## src/rtl/hit_judge_if.sv

```systemverilog
// Column-judge bus: player key and bottom-cell presence in, judgement pulses and counters out.
interface hit_judge_if #(
  parameter int SCORE_W = 8,
  parameter int COMBO_W = 6,
  parameter int MISS_W  = 8
) ();
  logic               key;
  logic               last_light;
  logic               clear_out;
  logic               hit;
  logic               miss;
  logic               stray;
  logic [SCORE_W-1:0] score;
  logic [COMBO_W-1:0] combo;
  logic [MISS_W-1:0]  miss_count;

  modport master (
    output key, last_light,
    input  clear_out, hit, miss, stray, score, combo, miss_count
  );

  modport slave (
    input  key, last_light,
    output clear_out, hit, miss, stray, score, combo, miss_count
  );
endinterface

```

## src/rtl/hit_judge.sv

```systemverilog
// Judges key presses against the bottom cell of one arrow column and keeps
// saturating score / combo / miss counters.
//
// state | meaning
// IDLE  | no note in bottom cell, or note already judged and gone
// ARMED | note present and not yet pressed; leaving now is a miss
// HIT   | note was hit; wait for the cell to empty before judging again
module hit_judge #(
  parameter int SCORE_W     = 8,
  parameter int COMBO_W     = 6,
  parameter int MISS_W      = 8,
  parameter int COMBO_BONUS = 4
) (
  input  logic        Clock,
  input  logic        Reset,
  hit_judge_if.slave  bus
);

  typedef enum logic [1:0] {IDLE, ARMED, HIT} state_t;

  state_t             state;
  logic               key_q;
  logic               press;
  logic               clear_r, hit_r, miss_r, stray_r;
  logic [SCORE_W-1:0] score_r;
  logic [COMBO_W-1:0] combo_r;
  logic [MISS_W-1:0]  miss_r_cnt;

  logic [SCORE_W:0]   score_sum;
  logic [SCORE_W-1:0] score_next;
  logic [COMBO_W-1:0] combo_next;
  logic [MISS_W-1:0]  miss_next;

  // Bonus is decided on the combo value before this hit increments it.
  always_comb begin
    press      = bus.key & ~key_q;
    score_sum  = {1'b0, score_r} +
                 ((combo_r >= COMBO_W'(COMBO_BONUS)) ? (SCORE_W+1)'(2) : (SCORE_W+1)'(1));
    score_next = score_sum[SCORE_W] ? '1 : score_sum[SCORE_W-1:0];
    combo_next = (&combo_r) ? combo_r : combo_r + 1'b1;
    miss_next  = (&miss_r_cnt) ? miss_r_cnt : miss_r_cnt + 1'b1;
  end

  always_ff @(posedge Clock) begin
    key_q <= bus.key;
    if (Reset) begin
      state      <= IDLE;
      clear_r    <= 1'b0;
      hit_r      <= 1'b0;
      miss_r     <= 1'b0;
      stray_r    <= 1'b0;
      score_r    <= '0;
      combo_r    <= '0;
      miss_r_cnt <= '0;
    end else begin
      clear_r <= 1'b0;
      hit_r   <= 1'b0;
      miss_r  <= 1'b0;
      stray_r <= 1'b0;
      unique case (state)
        IDLE: begin
          if (bus.last_light && press) begin
            clear_r <= 1'b1;
            hit_r   <= 1'b1;
            score_r <= score_next;
            combo_r <= combo_next;
            state   <= HIT;
          end else if (bus.last_light) begin
            state <= ARMED;
          end else if (press) begin
            stray_r <= 1'b1;
            combo_r <= '0;
          end
        end
        ARMED: begin
          // A press on the same edge the note drops out still counts as a hit.
          if (press) begin
            clear_r <= 1'b1;
            hit_r   <= 1'b1;
            score_r <= score_next;
            combo_r <= combo_next;
            state   <= HIT;
          end else if (!bus.last_light) begin
            miss_r     <= 1'b1;
            combo_r    <= '0;
            miss_r_cnt <= miss_next;
            state      <= IDLE;
          end
        end
        HIT: begin
          if (!bus.last_light) state <= IDLE;
        end
        default: state <= IDLE;
      endcase
    end
  end

  assign bus.clear_out  = clear_r;
  assign bus.hit        = hit_r;
  assign bus.miss       = miss_r;
  assign bus.stray      = stray_r;
  assign bus.score      = score_r;
  assign bus.combo      = combo_r;
  assign bus.miss_count = miss_r_cnt;

endmodule
```

## src/flat_wrapper.sv

```systemverilog
// flat-port wrapper written by rule: the top's interface ports become plain ports
module hit_judge_flat 
#(
  parameter int SCORE_W     = 8,
  parameter int COMBO_W     = 6,
  parameter int MISS_W      = 8,
  parameter int COMBO_BONUS = 4
)
  (Clock, Reset, bus_key, bus_last_light, bus_clear_out, bus_hit, bus_miss, bus_stray, bus_score, bus_combo, bus_miss_count);
  hit_judge_if #(.SCORE_W(SCORE_W), .COMBO_W(COMBO_W), .MISS_W(MISS_W)) bus_i ();
  input  logic Clock;
  input  logic Reset;
  input wire logic [$bits(bus_i.key)-1:0] bus_key;
  input wire logic [$bits(bus_i.last_light)-1:0] bus_last_light;
  output wire logic [$bits(bus_i.clear_out)-1:0] bus_clear_out;
  output wire logic [$bits(bus_i.hit)-1:0] bus_hit;
  output wire logic [$bits(bus_i.miss)-1:0] bus_miss;
  output wire logic [$bits(bus_i.stray)-1:0] bus_stray;
  output wire logic [$bits(bus_i.score)-1:0] bus_score;
  output wire logic [$bits(bus_i.combo)-1:0] bus_combo;
  output wire logic [$bits(bus_i.miss_count)-1:0] bus_miss_count;
  assign bus_i.key = bus_key;
  assign bus_i.last_light = bus_last_light;
  assign bus_clear_out = bus_i.clear_out;
  assign bus_hit = bus_i.hit;
  assign bus_miss = bus_i.miss;
  assign bus_stray = bus_i.stray;
  assign bus_score = bus_i.score;
  assign bus_combo = bus_i.combo;
  assign bus_miss_count = bus_i.miss_count;
  hit_judge #(.SCORE_W(SCORE_W), .COMBO_W(COMBO_W), .MISS_W(MISS_W), .COMBO_BONUS(COMBO_BONUS)) u_core (.Clock(Clock), .Reset(Reset), .bus(bus_i));
endmodule
```

## config.mk

```make
export PLATFORM = asap7
export DESIGN_NAME = hit_judge_flat
export DESIGN_NICKNAME = d
export VERILOG_FILES = /design/src/rtl/hit_judge_if.sv /design/src/rtl/hit_judge.sv /design/src/flat_wrapper.sv
export SDC_FILE = /design/constraint.sdc
export NUM_CORES = 1
export LEC_CHECK = 0
export BUFFER_PORTS_ARGS = -buffer_cell BUFx3_ASAP7_75t_R
export CORE_ASPECT_RATIO = 1.2
export CORE_MARGIN = 1.2
export CORE_UTILIZATION = 30
export CORNER = BC
export DETAILED_ROUTE_END_ITERATION = 16
export SKIP_CTS_REPAIR_TIMING = 1
export SLEW_MARGIN = 30
export SYNTH_ARGS = -nofsm -noshare
export SYNTH_HDL_FRONTEND = slang
export SYNTH_SLANG_ARGS = --single-unit
```

## constraint.sdc

```tcl
# times in ps, capacitances in fF
create_clock -name Clock -period 463 [get_ports Clock]
set_input_delay 46.3 -clock Clock [delete_from_list [all_inputs] [get_ports Clock]]
set_output_delay 46.3 -clock Clock [all_outputs]
set_load 5 [all_outputs]
```

==> flow_summary.toml, run 1 <==
[run_status]
status = "finished clean"

[die]
start_util_pct = 31.10
die_width_um = 10.28
io_pins = 30
die_area_sq_um = 121.9
coreArea_sq_um = 71.88
row_count = 34
fp.dieH_um = 11.86

[logic_synthesis]
ys.flop_type = "DFFHQNx1"
synth_area_sq_um = 22.35
synth_fp_nets = 179
yosysSeqAreaShare_pct = 36.53
ys_async_sr_fraction_pct = 0
synth.area.top_cells = "DFFHQNx1 37%, INVx1 6.1%, OA211x2 5.2%"
yosys_warnings = 1
ys_top_cells_by_count = "31 x INVx1, 28 x DFFHQNx1, 10 x OA211x2"
yosysTopAreaCellShare_pct = 36.53
synthCells = 175
synth_top_area_cell = "DFFHQNx1"
syn_avg_cell_area_sq_um = 0.1277
synth.most_common_cell = "INVx1"
ys_types = 34
ys_ff_latch = 28

[worst_setup_path]
worstSetupPathType = "flop to primary output"
startpoint_type = "flop"
crit_arrival_ps = 146
worst_ep_required_time_ps = 417
crit_fanout = 7
crit_path_end_kind = "primary output"

[placement]
port_buffers = 29
hpwlAfterDp_um = 322.4
dp_slack_ps = 278.9
place_congestion = 0.5588

[final_layout]
multi_input_area_sq_um = 12.07
area_growth_pct = 18.14
layout-drive-gt1-share_pct = 34.17
diodes = 0
nNetsFinal = 204
fillers = 371
area.sequential_sq_um = 8.165

[timing]
fmax_ghz = 5.212
final-setup-viol-count = 0
fin_skew_ps = 3.417
rsz0062_at_grt = "no"
worstMarginPinSlew_ps = 91.74
timing.final.max_slew_violations = 0
setup_tns_ps = 0
relSlewSlack_pct = 71.33
hold_viol_final = 0
fin_crit_sh_pct = 41.44
fin_crit_ps = 191.9
setup_ws_ps = 271.1

[global_routing]
grt_pass1_vias = 1487
grt_overflow = 0
grt_pass1_wl_um = 690
grt_usage_pct = 4.251
grt_max_degree = 20

[pwr]
power.density_mw_per_mm2 = 5767
ir_worst_vdd_v = 0.001503
cellLeakagePower_nw = 16.01

[cts]
cts_tree = "built"
clock_latency_ps = 39
clock_path_buffers = 2
htree_levels = 1
cts_root_buf = "BUFx2"
cts.sinks = 28
cts_made_buffers = 3
clk_pin_slew_ps = 38

[flow_run]
cap_violations = 0

[detailed_routing]
first_pass_iters = 4
wl_per_cell_um = 1.569
vias = 1640
drtIter0Drc = 39
via_per_inst = 6.142
ant_nets = 0
drcViolationCount = 0
wirelength_um = 419

[worst_hold_path]
hold_class = "primary input to flop"
==> layout make-up <==
type,count,share of cell area (%)
Clock buffer,3,0.8283
Clock inverter,1,0.2761
Inverter,31,5.135
Multi-Input combinational cell,107,45.72
Sequential cell,28,30.92
Tap cell,68,7.510
Timing Repair Buffer,29,9.608
==> per-layer routing <==
| layer | part of all wire (%) | routed length (um) | track usage (%) | up-vias |
|---|---|---|---|---|
| M7 | 0 | 0 | 0 | - |
| M6 | 0 | 0 | 0 | 0 |
| M5 | 5.3 | 22 | 2.007 | 0 |
| M4 | 6.9 | 29 | 1.198 | 25 |
| M3 | 47 | 199 | 8.596 | 76 |
| M2 | 40 | 168 | 8.900 | 875 |
| M1 | - | - | - | 664 |
==> worst max-delay path, cell delays in order, from the launching register on <==
cell and delay (ps):
DFFHQNx1 58, INVx1 25, BUFx3 22
==> registers in the layout, summed over array words and instances, names as in the netlist <==
name and count:
u_core.bus.score 8, u_core.state 2, u_core.bus.combo 6, u_core.bus.miss_count 8, u_core.bus.clear_out 1, u_core.key_q 1
u_core.bus.stray 1, u_core.bus.miss 1
==> kinds of logic after synthesis <==
| group | after synthesis | synth area share (%) |
|---|---|---|
| compound gates | 40 | 23.74 |
| xor+xnor | 2 | 1.435 |
| buf+inv | 40 | 9.459 |
| flops | 28 | 36.53 |
| simple gates | 65 | 28.83 |
==> stage by stage <==
step	instances	instance area [sq um]	utilization (%)	power, mW	hold slack, ps
2_1_floorplan	175	22.35	-	0.1130	37.10
3_3_place_gp	263	26.11	36.33	0.1157	39.32
3_5_place_dp	263	26.11	36.33	0.1157	40.13
4_1_cts	267	26.40	36.73	0.1529	6.409
5_1_grt	267	26.40	36.73	0.1560	5.913
6_report	267	26.40	36.73	0.1523	7.423
==> cell usage in the layout, fill, tap and decap left out, types with 3 or more instances in the layout <==
master / count
OR2x2: 6
OR4x1: 7
OAI21x1: 9
OA211x2: 10
BUFx3: 29
AND2x2: 5
AO21x1: 4
BUFx2: 3
AND4x1: 6
NOR2x1: 8
NAND2x1: 6
OA21x2: 3
INVx1: 31
AND3x1: 6
DFFHQNx1: 28
OR3x1: 9
OR5x1: 5
AO31x2: 3
==> final timing paths <==
path	start	to	slack [ps]	depth (start not counted)
max	u_core.bus.score[3]	bus_score[3]	271	2
min	bus_key	u_core.key_q	7	1
max reg2reg	u_core.state[0]	u_core.bus.combo[2]	284	4
min reg2reg	u_core.bus.miss_count[7]	u_core.bus.miss_count[7]	42	1
==> report_power, final <==
part / switching (mW) / total (mW) / leakage, nW / internal (mW)
logic: 0.0102 / 0.0170 / 11.2 / 0.00682
registers: 0.00249 / 0.0951 / 4.59 / 0.0926
clock network: 0.0299 / 0.0402 / 0.179 / 0.0103
total: 0.0426 / 0.152 / 16.0 / 0.110
Power figures use the tool's default switching activity.
==> run 2, diff against run 1 <==
==> constraint.sdc (replaced) <==
# times in ps, capacitances in fF
create_clock -name Clock -period 155 [get_ports Clock]
set_input_delay 15.5 -clock Clock [delete_from_list [all_inputs] [get_ports Clock]]
set_output_delay 15.5 -clock Clock [all_outputs]
set_load 5 [all_outputs]
==> flow_summary.toml, run 2 (synthesis gave the netlist of run 1 again) <==
[run_status]
status = "finished, violations left"
violations = "negative hold slack, negative setup slack"

[timing]
worstMarginPinSlew_ps = 49.93
fmax_ghz = 6.208
relSlewSlack_pct = 84.40
fin_crit_ps = 161.1
fin_skew_ps = 3.183
setup_tns_ps = -27.68
hold_viol_final = 3
fin_crit_sh_pct = 103.9
rsz0062_at_grt = "yes"
final-setup-viol-count = 9
whs_ps = -0.2306
timing.final.max_slew_violations = 0
setup_ws_ps = -6.079

[final_layout]
nNetsFinal = 245
utilization_pct = 42.98
layout_commonest_cell = "BUFx3"
multi_input_area_sq_um = 12.39
diodes = 0
mostFrequentLayoutCells = "57 x BUFx3, 25 x INVx1, 25 x DFFHQNx1"
layout-drive-gt1-share_pct = 52.50
fillers = 373
area.sequential_sq_um = 8.209
area_growth_pct = 38.23

[cts]
cts_root_buf = "BUFx2"
cts.sinks = 28
cts_tree = "built"
clock_path_buffers = 2
clock_latency_ps = 39
htree_levels = 1
clk_pin_slew_ps = 39
cts_made_buffers = 3

[worst_setup_path]
crit_arrival_ps = 192
path_delay_family = "flip-flops"
worst_path_max_delay_cell = "DFFHQNx2"
worstPathCellList = "INVx2, BUFx3, OR5x1, OAI21x1, AND3x2"
slowest_delay_ps = 58
startpoint_type = "flop"
worst_ep_required_time_ps = 186
crit_buf_inv = 2
worstSetupPathType = "flop to flop"
crit_fanout = 5
crit_path_end_kind = "flop"

[global_routing]
grt_usage_pct = 4.515
grt_pass1_vias = 1719
grt_pass1_wl_um = 731
grt_max_degree = 17
grt_overflow = 0

[die]
start_util_pct = 31.10
die_width_um = 10.28
row_count = 34
die_area_sq_um = 121.9
io_pins = 30
fp.dieH_um = 11.86
coreArea_sq_um = 71.88

[detailed_routing]
first_pass_iters = 3
drcViolationCount = 0
drtIter0Drc = 26
via_per_inst = 5.769
wl_per_cell_um = 1.461
ant_nets = 0
vias = 1777
wirelength_um = 450

[pwr]
ir_worst_vdd_v = 0.004910
power.density_mw_per_mm2 = 15370
power_uw = 474.8
cellLeakagePower_nw = 22.83

[flow_run]
cap_violations = 0

[placement]
dp_slack_ps = -8.246
place_congestion = 0.5487
hpwlAfterDp_um = 349.1
port_buffers = 29

[worst_hold_path]
hold_class = "primary input to flop"
run 2: cell types whose count changed in the layout (fill, tap and decap cells not counted), sizes merged:
cell / change
BUF: +41
run 2: layout make-up:
type	count	share of cell area [%]
multi-input cells	107	40.11
inverters	31	4.719
flip-flops and latches	28	26.57
clock buffers	3	0.7079
well taps	68	6.418
repair buffers	70	21.24
clock inverters	1	0.2360
run 2: worst min-delay path, cell delays in order:
cell    delay (ps)
BUFx2           10
BUFx3           17
NOR2x1          10
run 2: report_power, final:
part / leakage (nW) / internal (mW) / total, mW / switching, mW
combinational: 17.9 / 0.0331 / 0.0713 / 0.0382
clock: 0.179 / 0.0308 / 0.122 / 0.0910
sequential: 4.73 / 0.277 / 0.282 / 0.00499
total: 22.8 / 0.341 / 0.475 / 0.134
run 2: through the flow:
step	cells	instance area, sq um
floorplan	175	22.50
global placement	296	29.32
CTS	300	29.61
global route	308	30.90
finish	308	30.90
detailed placement	296	29.32
run 2: path summary, 6_finish.rpt:
path                                                from                  endpoint  slack, ps  depth (start not counted)
worst min register to register  u_core.bus.miss_count[7]  u_core.bus.miss_count[7]         49                          2
worst max register to register           u_core.state[1]  u_core.bus.miss_count[5]         -6                          5
worst max-delay path                     u_core.state[1]  u_core.bus.miss_count[5]         -6                          5
worst min-delay path                               Reset           u_core.bus.miss       -0.2                          3
run 2: per-layer routing:
layer / part of all wire [%] / wire (um) / up-vias / track usage, %
M6: 0 / 0 / 0 / 0
M1: - / - / 745 / -
M5: 5.3 / 24 / 0 / 2.042
M7: 0 / 0 / - / 0
M3: 49 / 221 / 76 / 9.777
M2: 40 / 180 / 934 / 9.361
M4: 5.3 / 24 / 22 / 0.6477
==> run 3, diff against run 2 <==
--- a/config.mk
+++ b/config.mk
@@ -8,10 +8,10 @@
 export BUFFER_PORTS_ARGS = -buffer_cell BUFx3_ASAP7_75t_R
 export CORE_ASPECT_RATIO = 1.2
 export CORE_MARGIN = 1.2
-export CORE_UTILIZATION = 30
+export CORE_UTILIZATION = 45
 export CORNER = BC
 export DETAILED_ROUTE_END_ITERATION = 16
-export SKIP_CTS_REPAIR_TIMING = 1
+export PLACE_DENSITY = 0.7
 export SLEW_MARGIN = 30
 export SYNTH_ARGS = -nofsm -noshare
 export SYNTH_HDL_FRONTEND = slang
==> flow_summary.toml, run 3 (synthesis gave the netlist of run 1 again) <==
[placement]
place_area_sq_um = 28.88
port_buffers = 29
hpwlAfterDp_um = 371
place_congestion = 0.4847
dp_slack_ps = -7.336

[detailed_routing]
drcViolationCount = 0
via_per_inst = 6.200
dr_wl_m4_um = 31
m2_length_um = 169
wirelength_um = 485
wl_per_cell_um = 1.617
drtIter0Drc = 29
wl_m3_um = 268
first_pass_iters = 2
ant_nets = 0
vias = 1860

[die]
io_pins = 30
coreArea_sq_um = 48.17
row_count = 28
die_width_um = 8.833
fp.dieH_um = 10.12
start_util_pct = 46.40
die_area_sq_um = 89.39

[cts]
clock_latency_ps = 40
cts_made_buffers = 3
cts_root_buf = "BUFx2"
clock_path_buffers = 2
cts.sinks = 28
htree_levels = 1
cts_tree = "built"
clk_pin_slew_ps = 37

[global_routing]
grt_pass1_wl_um = 794
grt_pass1_vias = 1873
grt_usage_pct = 6.754
grt_overflow = 0
grt_max_degree = 16

[worst_setup_path]
startpoint_type = "flop"
crit_arrival_ps = 190
crit_path_end_kind = "flop"
crit_fanout = 5
worst_ep_required_time_ps = 185
worstSetupPathType = "flop to flop"

[worst_hold_path]
hold_class = "primary input to flop"

[final_layout]
mostFrequentLayoutCells = "66 x BUFx3, 27 x INVx1, 24 x DFFHQNx1"
nNetsFinal = 249
area_growth_pct = 38.55
diodes = 0
utilization_pct = 64.29
layout-drive-gt1-share_pct = 52.87
layout_commonest_cell = "BUFx3"
fin_area_sq_um = 30.97

[timing]
rsz0062_at_grt = "yes"
hold_viol_final = 0
fin_crit_ps = 160.6
worstMarginPinSlew_ps = 70.40
setup_ws_ps = -5.577
final-setup-viol-count = 12
timing.final.max_slew_violations = 0
fin_skew_ps = 4.548
fin_crit_sh_pct = 103.6
fmax_ghz = 6.228
relSlewSlack_pct = 78.00
setup_tns_ps = -37.30

[run_status]
violations = "negative setup slack"
status = "finished, violations left"

[pwr]
cellLeakagePower_nw = 22.97
ir_worst_vdd_v = 0.004281
power.density_mw_per_mm2 = 15650

[flow_run]
cap_violations = 0
[run 3: changes by cell type in the layout (fill, tap and decap cells not counted), sizes merged]
| cell | before | now |
|---|---|---|
| INV | 32 | 31 |
| BUF | 73 | 78 |
[run 3: worst max-delay path, stage by stage, from the launching register on]
cell and delay (ps):
DFFHQNx1 46, BUFx3 20, NAND3x2 9, AOI211x1 24
AND4x1 28, AO221x1 23
[run 3: final cells by class]
cell class | instances | area [sq um]
Clock buffer | 4 | 0.3353
Fill cell | 269 | 17.20
Inverter | 31 | 1.414
Multi-Input combinational cell | 107 | 12.71
Sequential cell | 28 | 8.223
Tap cell | 56 | 1.633
Timing Repair Buffer | 74 | 6.648
[run 3: repair_timing]
item	in CTS	in global routing
hold buffers	4	0
setup buffers	6	4
pin swaps	13	19
endpoints found under the hold margin	5	0
resized for setup	6	8
endpoints found under the setup margin	17	19
[run 3: layer usage]
layer / track usage [%] / part of all wire, % / up-vias
M3: 15.85 / 55 / 89
M5: 1.936 / 3.1 / 0
M7: 0 / 0 / -
M4: 1.847 / 6.4 / 23
M6: 0 / 0 / 0
M1: - / - / 753
M2: 12.67 / 35 / 995
[run 3: stage by stage]
step / std cells / power [mW] / hold slack, ps
final: 300 / 0.4846 / 2.435
after global routing: 300 / 0.4966 / 2.472
after CTS: 297 / 0.4811 / 1.569
after detailed placement: 283 / 0.3600 / 20.79
after global placement: 283 / 0.3591 / 20.67
after floorplan: 175 / 0.3384 / 6.302
[run 3: path summary, 6_finish.rpt]
kind,start,endpoint,slack (ps),cells after the start
setup / recovery,u_core.key_q,u_core.bus.score[3],-6,5
hold / removal,bus_key,u_core.key_q,2,3
setup reg to reg,u_core.key_q,u_core.bus.score[3],-6,5
hold reg to reg,u_core.bus.miss_count[7],u_core.bus.miss_count[7],50,2
[run 3: power by group]
part / switching, mW / total [mW] / internal, mW
clock network: 0.0851 / 0.127 / 0.0422
registers: 0.00513 / 0.282 / 0.277
logic: 0.0396 / 0.0755 / 0.0359
total: 0.130 / 0.485 / 0.355
